===== src/rtl/imem_port_arbiter.sv =====
// rtl/imem_port_arbiter.sv - shares the instruction memory port between fetch (reads) and loader (writes)
module imem_port_arbiter #(
  parameter int          PCL        = 32,
  parameter int          MEM_LAT    = 2,
  parameter int          STARVE_MAX = 4,
  parameter logic [31:0] NOP        = 32'h0400_0000
) (
  input  logic           clk,
  input  logic           rst,
  input  logic           f_req,
  input  logic [PCL-1:0] f_addr,
  output logic           f_gnt,
  output logic           f_rvalid,
  output logic [31:0]    f_rdata,
  output logic           f_misalign,
  input  logic           l_req,
  input  logic [PCL-1:0] l_addr,
  input  logic [31:0]    l_wdata,
  output logic           l_gnt,
  output logic           l_done,
  output logic           m_en,
  output logic           m_we,
  output logic [PCL-1:0] m_addr,
  output logic [31:0]    m_wdata,
  input  logic [31:0]    m_rdata
);

  localparam int CW = (MEM_LAT > 1) ? $clog2(MEM_LAT) : 1;
  localparam int SW = $clog2(STARVE_MAX + 1);
  localparam logic [CW-1:0] CNT_INIT   = CW'(MEM_LAT - 1);
  localparam logic [SW-1:0] STARVE_LIM = SW'(STARVE_MAX);

  typedef enum logic [1:0] {IDLE, ACCESS, RESP} state_t;

  state_t        state, state_nx;
  logic [CW-1:0] cnt;
  logic [SW-1:0] starve_cnt;
  logic          owner_l;
  logic          we_q;
  logic          mis_q;
  logic          grant_f;
  logic          grant_l;

  // Loader writes are always word-aligned, so its low address bits carry no meaning.
  logic unused_l_addr;
  assign unused_l_addr = &{1'b0, l_addr[1:0]};

  always_comb begin
    grant_f  = 1'b0;
    grant_l  = 1'b0;
    state_nx = state;
    case (state)
      IDLE: begin
        if (f_req && !(l_req && starve_cnt == STARVE_LIM)) begin
          grant_f = 1'b1;
        end else if (l_req) begin
          grant_l = 1'b1;
        end
        if (grant_f || grant_l) begin
          state_nx = ACCESS;
        end
      end
      ACCESS: begin
        if (cnt == '0) begin
          state_nx = RESP;
        end
      end
      RESP:    state_nx = IDLE;
      default: state_nx = IDLE;
    endcase
  end

  // Grants are masked while reset is held so every output is quiet during reset.
  assign f_gnt      = grant_f & rst;
  assign l_gnt      = grant_l & rst;
  assign m_en       = (state == ACCESS);
  assign m_we       = (state == ACCESS) & we_q;
  assign f_rvalid   = (state == RESP) & ~owner_l;
  assign f_misalign = (state == RESP) & ~owner_l & mis_q;
  assign l_done     = (state == RESP) & owner_l;

  always_ff @(posedge clk or negedge rst) begin
    if (!rst) begin
      state      <= IDLE;
      cnt        <= '0;
      starve_cnt <= '0;
      owner_l    <= 1'b0;
      we_q       <= 1'b0;
      mis_q      <= 1'b0;
      m_addr     <= '0;
      m_wdata    <= '0;
      f_rdata    <= NOP;
    end else begin
      state <= state_nx;
      case (state)
        IDLE: begin
          if (grant_l) begin
            m_addr     <= {l_addr[PCL-1:2], 2'b00};
            m_wdata    <= l_wdata;
            we_q       <= 1'b1;
            owner_l    <= 1'b1;
            mis_q      <= 1'b0;
            cnt        <= CNT_INIT;
            starve_cnt <= '0;
          end else if (grant_f) begin
            m_addr     <= {f_addr[PCL-1:2], 2'b00};
            we_q       <= 1'b0;
            owner_l    <= 1'b0;
            mis_q      <= |f_addr[1:0];
            cnt        <= CNT_INIT;
            if (!l_req) begin
              starve_cnt <= '0;
            end else if (starve_cnt != STARVE_LIM) begin
              starve_cnt <= starve_cnt + 1'b1;
            end
          end
        end
        ACCESS: begin
          if (cnt != '0) begin
            cnt <= cnt - 1'b1;
          end else if (!owner_l) begin
            f_rdata <= m_rdata;
          end
        end
        default: ;
      endcase
    end
  end

endmodule


===== config.mk =====
export PLATFORM = asap7
export DESIGN_NAME = imem_port_arbiter
export DESIGN_NICKNAME = d
export VERILOG_FILES = /design/src/rtl/imem_port_arbiter.sv
export SDC_FILE = /design/constraint.sdc
export NUM_CORES = 1
export LEC_CHECK = 0
export ABC_AREA = 0
export BUFFER_PORTS_ARGS = -buffer_cell BUFx2_ASAP7_75t_R
export CORE_UTILIZATION = 54
export CORNER = BC
export CTS_CLUSTER_SIZE = 10
export DETAILED_ROUTE_END_ITERATION = 12
export GPL_ROUTABILITY_DRIVEN = 0
export PLACE_DENSITY = 0.89
export REMOVE_ABC_BUFFERS = 1
export SKIP_CTS_REPAIR_TIMING = 1
export SLEW_MARGIN = 20
export SYNTH_ARGS = -nofsm -noshare
export SYNTH_HDL_FRONTEND = slang
export SYNTH_SLANG_ARGS = --single-unit

===== constraint.sdc =====
# times in ps, capacitances in fF
create_clock -name clk -period 312 [get_ports clk]
set_input_delay 15.6 -clock clk [delete_from_list [all_inputs] [get_ports clk]]
set_output_delay 15.6 -clock clk [all_outputs]
set_load 2 [all_outputs]

==> flow_metrics.tcl, run 1 <==
set metrics [dict create \
    ys_warn_count 1 \
    regToRegStartpoint "state[1]" \
    post-route-util 0.828 \
    grt_pass1_vias 5653 \
    fin_tns_setup_ps 0 \
    slowest_stage "DFFASRHQNx1" \
    synthArstFlopShare 1.00 \
    critPathTopFamily "simple AND/OR/NAND/NOR gates" \
    cellLeakagePower_nw 50.0 \
    routed_wl_um 2130 \
    critPathBufInv 1 \
    grt_max_degree 64 \
    ctsRootBufferMaster "BUFx4" \
    relSlewSlack 0.306 \
    cp_max_fo 63 \
    ant_nets 0 \
    grt_pass1_wl_um 2630 \
    clock_latency_ps 49 \
    num_io_pins 235 \
    syn2layout_area_growth_pct 49.4 \
    p_per_area_nw_per_um2 26000 \
    cts_tree "built" \
    dr.pass1.iters 4 \
    hold_ws_ps -15.3 \
    final.fill_count 502 \
    io_buffer_count 230 \
    drt_iter0_markers 207 \
    hold_depth 3 \
    fin_ws_ps 61.4 \
    die_area_um2 184 \
    final.min_clock_period_ps 251 \
    ys_seq_elements 102 \
    status "finished, violations left" \
    irDropWorstVdd_mv 8.71 \
    htree_levels 3 \
    die_w_um 13.6 \
    critPathMaxStageDelay_ps 67 \
    drive_above_1_share 0.542 \
    hold_violations 31 \
    crit_start "state[1]" \
    yosys.cell_types.count 28 \
    cts.path.max_buffers 2 \
    criticalPathCategory "flop to flop" \
    hold_start "l_wdata[2]" \
    crit_arrival_ps 287 \
    hpwl_um 1290 \
    vias 6863 \
    cp_num_cells 4 \
    fmax_mhz 3990 \
    drc 0 \
    initial_core_util 0.554 \
    cap_violations 0 \
    grt.overflow.total 0 \
    setup_violations 0 \
    path_clk_slew_ps 22 \
    final_common_cell "BUFx2" \
    synth_area_um2 72.3 \
    core_area_um2 130 \
    cts_sinks 102 \
    crit_required_ps 348 \
    rsz0062_at_grt "false" \
    crit_chain "AND3x1, NAND2x2, OA211x2, BUFx2" \
    synthCells 495 \
    via_per_inst 6.36 \
    rr_worst_depth 4 \
    violations "negative hold slack" \
    period_share 0.803 \
    antenna_cells 0 \
    gr-usage-all-layers 0.112 \
    drv_slew 0 \
    nets 1122 \
    fp.dieH_um 13.6 \
    rows 42 \
    pre_cts_slack_ps 97.0 \
    ys_seq_area_frac 0.535 \
    final_cell_area_um2 108 \
    place_area_um2 93.2 \
    cp-end-kind "flop" \
    yosys_most_used_dff "DFFASRHQNx1" \
    skew_ps 3.25 \
    wl_per_cell_um 1.97 \
    worst_slew_pin_slew_ps 222 \
    hold_class "input pin to flop" \
    synth_area_per_cell_um2 0.146 \
    numCtsBuffers 9 \
    start_kind "flop" \
    final_cell_mix "BUFx2 (412), DFFASRHQNx1 (102), TIEHIx1 (102), INVx1 (101), AO21x1 (67)" \
    r2r_setup_slack_ps 61 \
]
metal layers:
metal / wire (um) / up-vias / track usage
M7: 0 / - / 0
M6: 0 / 0 / 0
M5: 164 / 0 / 0.0652
M4: 290 / 155 / 0.0376
M3: 1090 / 722 / 0.214
M2: 580 / 3497 / 0.240
M1: - / 2489 / -
state kept, by name (all words and copies together), names as in the netlist:
name        cells
cnt             1
f_rdata        32
m_addr         30
m_wdata        32
mis_q           1
starve_cnt      3
state           2
we_q            1
path summary, 6_finish.rpt:
check                                   end
worst max-delay path             m_addr[24]
worst min-delay path             m_wdata[2]
worst max register to register   m_addr[24]
worst min register to register          cnt
max in group asynchronous       m_wdata[23]
min in group asynchronous       f_rdata[22]
where the power goes:
part	switching (W)	internal [W]	total, W
clock network	0.000166	0.000104	0.000271
registers	0.000131	0.000833	0.000965
logic	0.000737	0.000837	0.00157
layout make-up:
class / count / area (um2) / area share
tap: 84 / 2.45 / 0.0227
multi-input combinational: 252 / 25.5 / 0.237
inverter: 104 / 4.61 / 0.0427
tie: 104 / 4.55 / 0.0421
timing repair buffer: 417 / 30.5 / 0.283
sequential: 102 / 38.7 / 0.358
clock buffer: 11 / 1.22 / 0.0113
clock inverter: 5 / 0.394 / 0.00365
cell families after synthesis:
group                     after synthesis  synth area share
xor gates and xnor gates                1           0.00222
buffers and inverters                 139             0.110
and+or+nand+nor                       114             0.142
other                                   2           0.00121
DFF                                   102             0.535
AOI/OAI and AO/OA                     137             0.209
through the flow:
stage	cells	total power, W
after floorplan	562	0.00192
final	1079	0.00281
after CTS	898	0.00258
after detailed placement	882	0.00232
after global placement	882	0.00229
after global routing	1079	0.00289
synth_stat cells (all sizes together) (3+ instances only):
| master | count | area (um2) |
|---|---|---|
| OR2 | 30 | 2.62 |
| AO21 | 67 | 5.86 |
| NOR2 | 33 | 2.89 |
| DFFASRHQN | 102 | 38.7 |
| AND4 | 3 | 0.306 |
| AND2 | 4 | 0.408 |
| OA22 | 30 | 4.37 |
| BUF | 35 | 3.37 |
| INV | 104 | 4.61 |
| AND3 | 40 | 3.50 |
| OA211 | 31 | 3.62 |
worst register-to-register path: stages (launching register included):
cell and delay (ps):
DFFASRHQNx1 67, AND3x1 28, NAND2x2 48, OA211x2 81
BUFx2 14
Power figures use the tool's default switching activity.
==> run 2, diff against run 1 <==
--- a/config.mk
+++ b/config.mk
@@ -7,12 +7,12 @@
 export LEC_CHECK = 0
 export ABC_AREA = 0
 export BUFFER_PORTS_ARGS = -buffer_cell BUFx2_ASAP7_75t_R
-export CORE_UTILIZATION = 54
+export CORE_UTILIZATION = 50
 export CORNER = BC
 export CTS_CLUSTER_SIZE = 10
 export DETAILED_ROUTE_END_ITERATION = 12
 export GPL_ROUTABILITY_DRIVEN = 0
-export PLACE_DENSITY = 0.89
+export PLACE_DENSITY = 0.83
 export REMOVE_ABC_BUFFERS = 1
 export SKIP_CTS_REPAIR_TIMING = 1
 export SLEW_MARGIN = 20
==> constraint.sdc (replaced) <==
# times in ps, capacitances in fF
create_clock -name clk -period 235 [get_ports clk]
set_input_delay 11.75 -clock clk [delete_from_list [all_inputs] [get_ports clk]]
set_output_delay 11.75 -clock clk [all_outputs]
set_load 2 [all_outputs]
==> run 2 against run 1 <==
  * Largest cell class unchanged
  * Combinational power up 39%
  * Flip-flop and latch count stayed put
  * Worst hold slack got worse by 4.5 ps
  * Via count barely moved
  * Critical path depth increased by 2
  * The run still ends with negative hold slack unresolved
  * Critical endpoint is now m_addr[16]
  * Wire length fell by 1.7%
  * Count of clock-buffer cells in the layout increased by 2
  * Power rose by 36%
  * First-iteration DRC count down 21%
  * Design area is 1.1% higher
  * Sequential power up 32%
  * Global-route usage decreased by 0.79 points
==> flow_metrics.tcl, run 2 (synthesis gave the netlist of run 1 again) <==
set metrics [dict create \
    pre_cts_slack_ps 34.9 \
    hold_class "input pin to flop" \
    die_w_um 14.0 \
    skew_ps 4.19 \
    die_area_um2 197 \
    critPathTopFamily "compound AO/OA/AOI/OAI gates" \
    path_clk_slew_ps 23 \
    grt_max_degree 61 \
    clock_latency_ps 50 \
    grt.overflow.total 0 \
    relSlewSlack 0.714 \
    cp-end-kind "flop" \
    setup_violations 0 \
    period_share 0.981 \
    ant_nets 0 \
    critPathMaxStageDelay_ps 56 \
    initial_core_util 0.507 \
    htree_levels 3 \
    worst_slew_pin_slew_ps 91.5 \
    final.min_clock_period_ps 231 \
    numCtsBuffers 9 \
    largestRegisters "f_rdata x32, m_wdata x32, m_addr x30" \
    ctsRootBufferMaster "BUFx4" \
    cap_violations 0 \
    rows 44 \
    final_cell_count_no_fill 1093 \
    slowest_stage "DFFASRHQNx1" \
    p_per_area_nw_per_um2 34900 \
    irDropWorstVdd_mv 8.05 \
    cellLeakagePower_nw 51.3 \
    vias 6865 \
    crit_required_ps 281 \
    drv_slew 0 \
    wl_per_cell_um 1.91 \
    hold_ws_ps -19.8 \
    syn2layout_area_growth_pct 51.1 \
    grt_pass1_wl_um 2630 \
    num_io_pins 235 \
    dp.cells 890 \
    cts.path.max_buffers 2 \
    cts_sinks 102 \
    violations "negative hold slack" \
    io_buffer_count 230 \
    start_kind "flop" \
    final_cell_mix "BUFx2 (416), DFFASRHQNx1 (102), TIEHIx1 (102), INVx1 (101), AO21x1 (67)" \
    critPathBufInv 3 \
    cp_max_fo 30 \
    gr-usage-all-layers 0.104 \
    hold_violations 39 \
    hpwl_um 1300 \
    fmax_mhz 4340 \
    core_area_um2 142 \
    crit_chain "BUFx3, INVx2, OR4x2, OA22x2, OA211x2, BUFx2" \
    cts_tree "built" \
    fp.dieH_um 14.0 \
    dr.pass1.iters 4 \
    routed_wl_um 2090 \
    criticalPathCategory "flop to flop" \
    drive_above_1_share 0.546 \
    drc 0 \
    antenna_cells 0 \
    grt_pass1_vias 5520 \
    crit_arrival_ps 276 \
    drt_iter0_markers 163 \
    status "finished, violations left" \
    fin_ws_ps 4.45 \
    final_common_cell "BUFx2" \
    via_per_inst 6.28 \
    nets 1132 \
]
==> run 2: per-stage QoR <==
step	setup TNS (ps)	cell area, um2	util	total power (W)
global placement	0	93.9	0.660	0.00306
finish	0	109	0.766	0.00381
CTS	-5.31	95.5	0.670	0.00343
floorplan	-3949	73.4	-	0.00254
global route	-1.87	109	0.766	0.00392
detailed placement	0	93.9	0.660	0.00310
==> run 2: area by class of cell <==
type,instances,area [um2]
flip-flops and latches,102,38.7
fillers,632,33.3
repair buffers,427,31.7
multi-input cells,252,25.5
inverters,104,4.61
tie cells,104,4.55
well taps,88,2.57
clock buffers,13,1.31
clock inverters,3,0.233
==> run 2: where the power goes <==
part | leakage [nW] | internal (W) | switching (W) | total (W)
Combinational | 38.4 | 0.00119 | 0.00101 | 0.00219
Clock | 1.13 | 0.000134 | 0.000215 | 0.000349
Sequential | 11.8 | 0.00111 | 0.000165 | 0.00127
==> run 2: path summary, 6_finish.rpt <==
| kind | startpoint | slack [ps] | cells past startpoint | endpoint |
|---|---|---|---|---|
| setup / recovery | state[0] | 4 | 6 | m_addr[16] |
| hold / removal | l_wdata[14] | -20 | 3 | m_wdata[14] |
| setup reg to reg | state[0] | 4 | 6 | m_addr[16] |
| hold reg to reg | cnt | 44 | 1 | cnt |
| max in group asynchronous | rst | 180 | 5 | f_rdata[28] |
| min in group asynchronous | rst | 13 | 5 | f_rdata[26] |
==> run 2: worst min-delay path, delay by kind of cell <==
family / cells / cell delay (ps)
AOI/OAI and AO/OA: 1 / 12
buffers and inverters: 1 / 10
and+or+nand+nor: 1 / 10
==> run 2: routing by layer <==
metal,global-route usage,wire (um)
M3,0.200,1070
M7,0,0
M5,0.0626,148
M4,0.0398,276
M6,0,0
M2,0.212,597
==> run 3, diff against run 2 <==
--- a/config.mk
+++ b/config.mk
@@ -7,12 +7,13 @@
 export LEC_CHECK = 0
 export ABC_AREA = 0
 export BUFFER_PORTS_ARGS = -buffer_cell BUFx2_ASAP7_75t_R
-export CORE_UTILIZATION = 50
+export CORE_UTILIZATION = 45
 export CORNER = BC
+export CTS_BUF_LIST = BUFx4_ASAP7_75t_R BUFx8_ASAP7_75t_R BUFx16f_ASAP7_75t_R
 export CTS_CLUSTER_SIZE = 10
 export DETAILED_ROUTE_END_ITERATION = 12
 export GPL_ROUTABILITY_DRIVEN = 0
-export PLACE_DENSITY = 0.83
+export PLACE_DENSITY = 0.76
 export REMOVE_ABC_BUFFERS = 1
 export SKIP_CTS_REPAIR_TIMING = 1
 export SLEW_MARGIN = 20
==> run 3 against run 2 <==
  * The flow still finishes with violations (negative hold slack)
  * Sequential share of layout area hardly changed
  * Global-route usage fell by 0.59 points
  * Cell count is 0.27% higher
  * Register-to-register slack improved by 10 ps
  * Wire length is 3.1% lower
  * Via count down 2.5%
  * Largest cell class unchanged
  * Non-clock buffer count is 1 higher
  * Sequential power hardly changed
  * Largest power group unchanged
  * Critical path depth shrank 1
  * Clock skew is 0.95 ps lower
==> flow_metrics.tcl, run 3 (synthesis gave the netlist of run 1 again) <==
set metrics [dict create \
    status "finished, violations left" \
    violations "negative hold slack" \
    hpwl_um 1320 \
    routed_wl_um 2020 \
    grt_pass1_vias 5630 \
    clock_power_share 0.089 \
    cts_tree "built" \
    ant_nets 0 \
    clock_latency_ps 48 \
    syn2layout_area_growth_pct 51.1 \
    gr-usage-all-layers 0.0979 \
    numCtsBuffers 9 \
    final.min_clock_period_ps 228 \
    rsz0062_at_grt "false" \
    cp_max_fo 35 \
    core_area_um2 157 \
    worst_slew_pin_slew_ps 129 \
    drv_slew 0 \
    path_clk_slew_ps 20 \
    htree_levels 3 \
    largestRegisters "f_rdata x32, m_wdata x32, m_addr x30" \
    hold_class "input pin to flop" \
    p_int_w 0.00243 \
    cp-end-kind "output port" \
    rows 46 \
    fin_tns_setup_ps 0 \
    p_sw_frac 0.357 \
    initial_core_util 0.460 \
    crit_required_ps 223 \
    critPathBufInv 3 \
    io_buffer_count 230 \
    grt_pass1_wl_um 2680 \
    nets 1133 \
    num_io_pins 235 \
    relSlewSlack 0.598 \
    grt.overflow.total 0 \
    hold_violations 39 \
    grt_max_degree 80 \
    drc 0 \
    via_per_inst 6.11 \
    setup_violations 0 \
    wl_per_cell_um 1.85 \
    crit_arrival_ps 216 \
    drive_above_1_share 0.546 \
    skew_ps 3.24 \
    fp.dieH_um 14.7 \
    cellLeakagePower_nw 51.2 \
    crit_chain "INVx1, AO31x2, BUFx4f, AND3x1, BUFx2" \
    die_area_um2 215 \
    dp.cells 893 \
    criticalPathCategory "flop to output port" \
    fmax_mhz 4380 \
    seq_power_share 0.334 \
    vias 6694 \
    drt_iter0_markers 176 \
    irDropWorstVdd_mv 8.48 \
    final_cell_count_no_fill 1096 \
    antenna_cells 0 \
    cap_violations 0 \
    final_common_cell "BUFx2" \
    dr.pass1.iters 4 \
    cts.path.max_buffers 2 \
    combPwrFrac 0.577 \
    start_kind "flop" \
    final_cell_mix "BUFx2 (414), DFFASRHQNx1 (102), TIEHIx1 (102), INVx1 (101), AO21x1 (67)" \
    post-route-util 0.696 \
    die_w_um 14.7 \
    final.fill_count 772 \
    critPathTopFamily "buffers and inverters" \
    cts_sinks 102 \
    period_share 0.971 \
    hold_ws_ps -18.4 \
    p_per_area_nw_per_um2 34700 \
    p_switching_w 0.00135 \
    critPathMaxStageDelay_ps 46 \
    ctsRootBufferMaster "BUFx4" \
    slowest_stage "DFFASRHQNx1" \
]
## run 3: cell types whose count changed in the layout (fill, tap and decap cells not counted)
cell	delta
INVx4	-1
BUFx4f	+1
BUFx4	+2
BUFx6f	-1
BUFx2	-2
INVx3	-2
INVx2	+2
## run 3: cell type report
| cell class | count | area [um2] | share of cell area |
|---|---|---|---|
| flip-flops and latches | 102 | 38.7 | 0.354 |
| repair buffers | 428 | 31.7 | 0.291 |
| multi-input cells | 252 | 25.5 | 0.234 |
| inverters | 104 | 4.61 | 0.0422 |
| tie cells | 104 | 4.55 | 0.0417 |
| well taps | 92 | 2.68 | 0.0246 |
| clock buffers | 12 | 1.30 | 0.0119 |
| clock inverters | 2 | 0.117 | 0.00107 |
## run 3: power by group through the flow
stage / clock, W / combinational [W] / sequential (W)
4_1_cts: 0.000339 / 0.00181 / 0.00127
3_5_place_dp: 0 / 0.00180 / 0.00129
6_report: 0.000336 / 0.00219 / 0.00127
2_1_floorplan: 0 / 0.00127 / 0.00127
3_3_place_gp: 0 / 0.00178 / 0.00129
5_1_grt: 0.000357 / 0.00227 / 0.00128
## run 3: worst reg2reg max path, delay by kind of cell, from the launching register on
kind,cells,stage delay (ps)
flip-flops,1,54
AND/OR/NAND/NOR,1,60
buffers and inverters,3,42
AO/OA/AOI/OAI,2,63
## run 3: layer usage
layer  GRT usage  wire length (um)  vias up
M4        0.0380               239      145
M6             0                 0        0
M2         0.199               606     3501
M5        0.0642               148        2
M7             0                 0        -
M3         0.185              1030      537
M1             -                 -     2509
## run 3: stage by stage
| stage | total power (W) | cell area (um2) | setup slack [ps] |
|---|---|---|---|
| 2_1_floorplan | 0.00254 | 73.4 | -55.7 |
| 3_3_place_gp | 0.00307 | 93.9 | 37.6 |
| 3_5_place_dp | 0.00310 | 93.9 | 35.8 |
| 4_1_cts | 0.00342 | 95.3 | -3.41 |
| 5_1_grt | 0.00391 | 109 | 1.02 |
| 6_report | 0.00379 | 109 | 6.82 |
## run 3: final timing paths
check | slack, ps | to | depth (start not counted) | from
max | 7 | l_gnt | 5 | starve_cnt[2]
min | -18 | m_wdata[28] | 3 | l_wdata[28]
max reg2reg | 15 | m_addr[15] | 6 | state[1]
min reg2reg | 45 | cnt | 1 | cnt
max in group asynchronous | 173 | f_rdata[8] | 5 | rst
min in group asynchronous | 6 | f_rdata[26] | 5 | rst
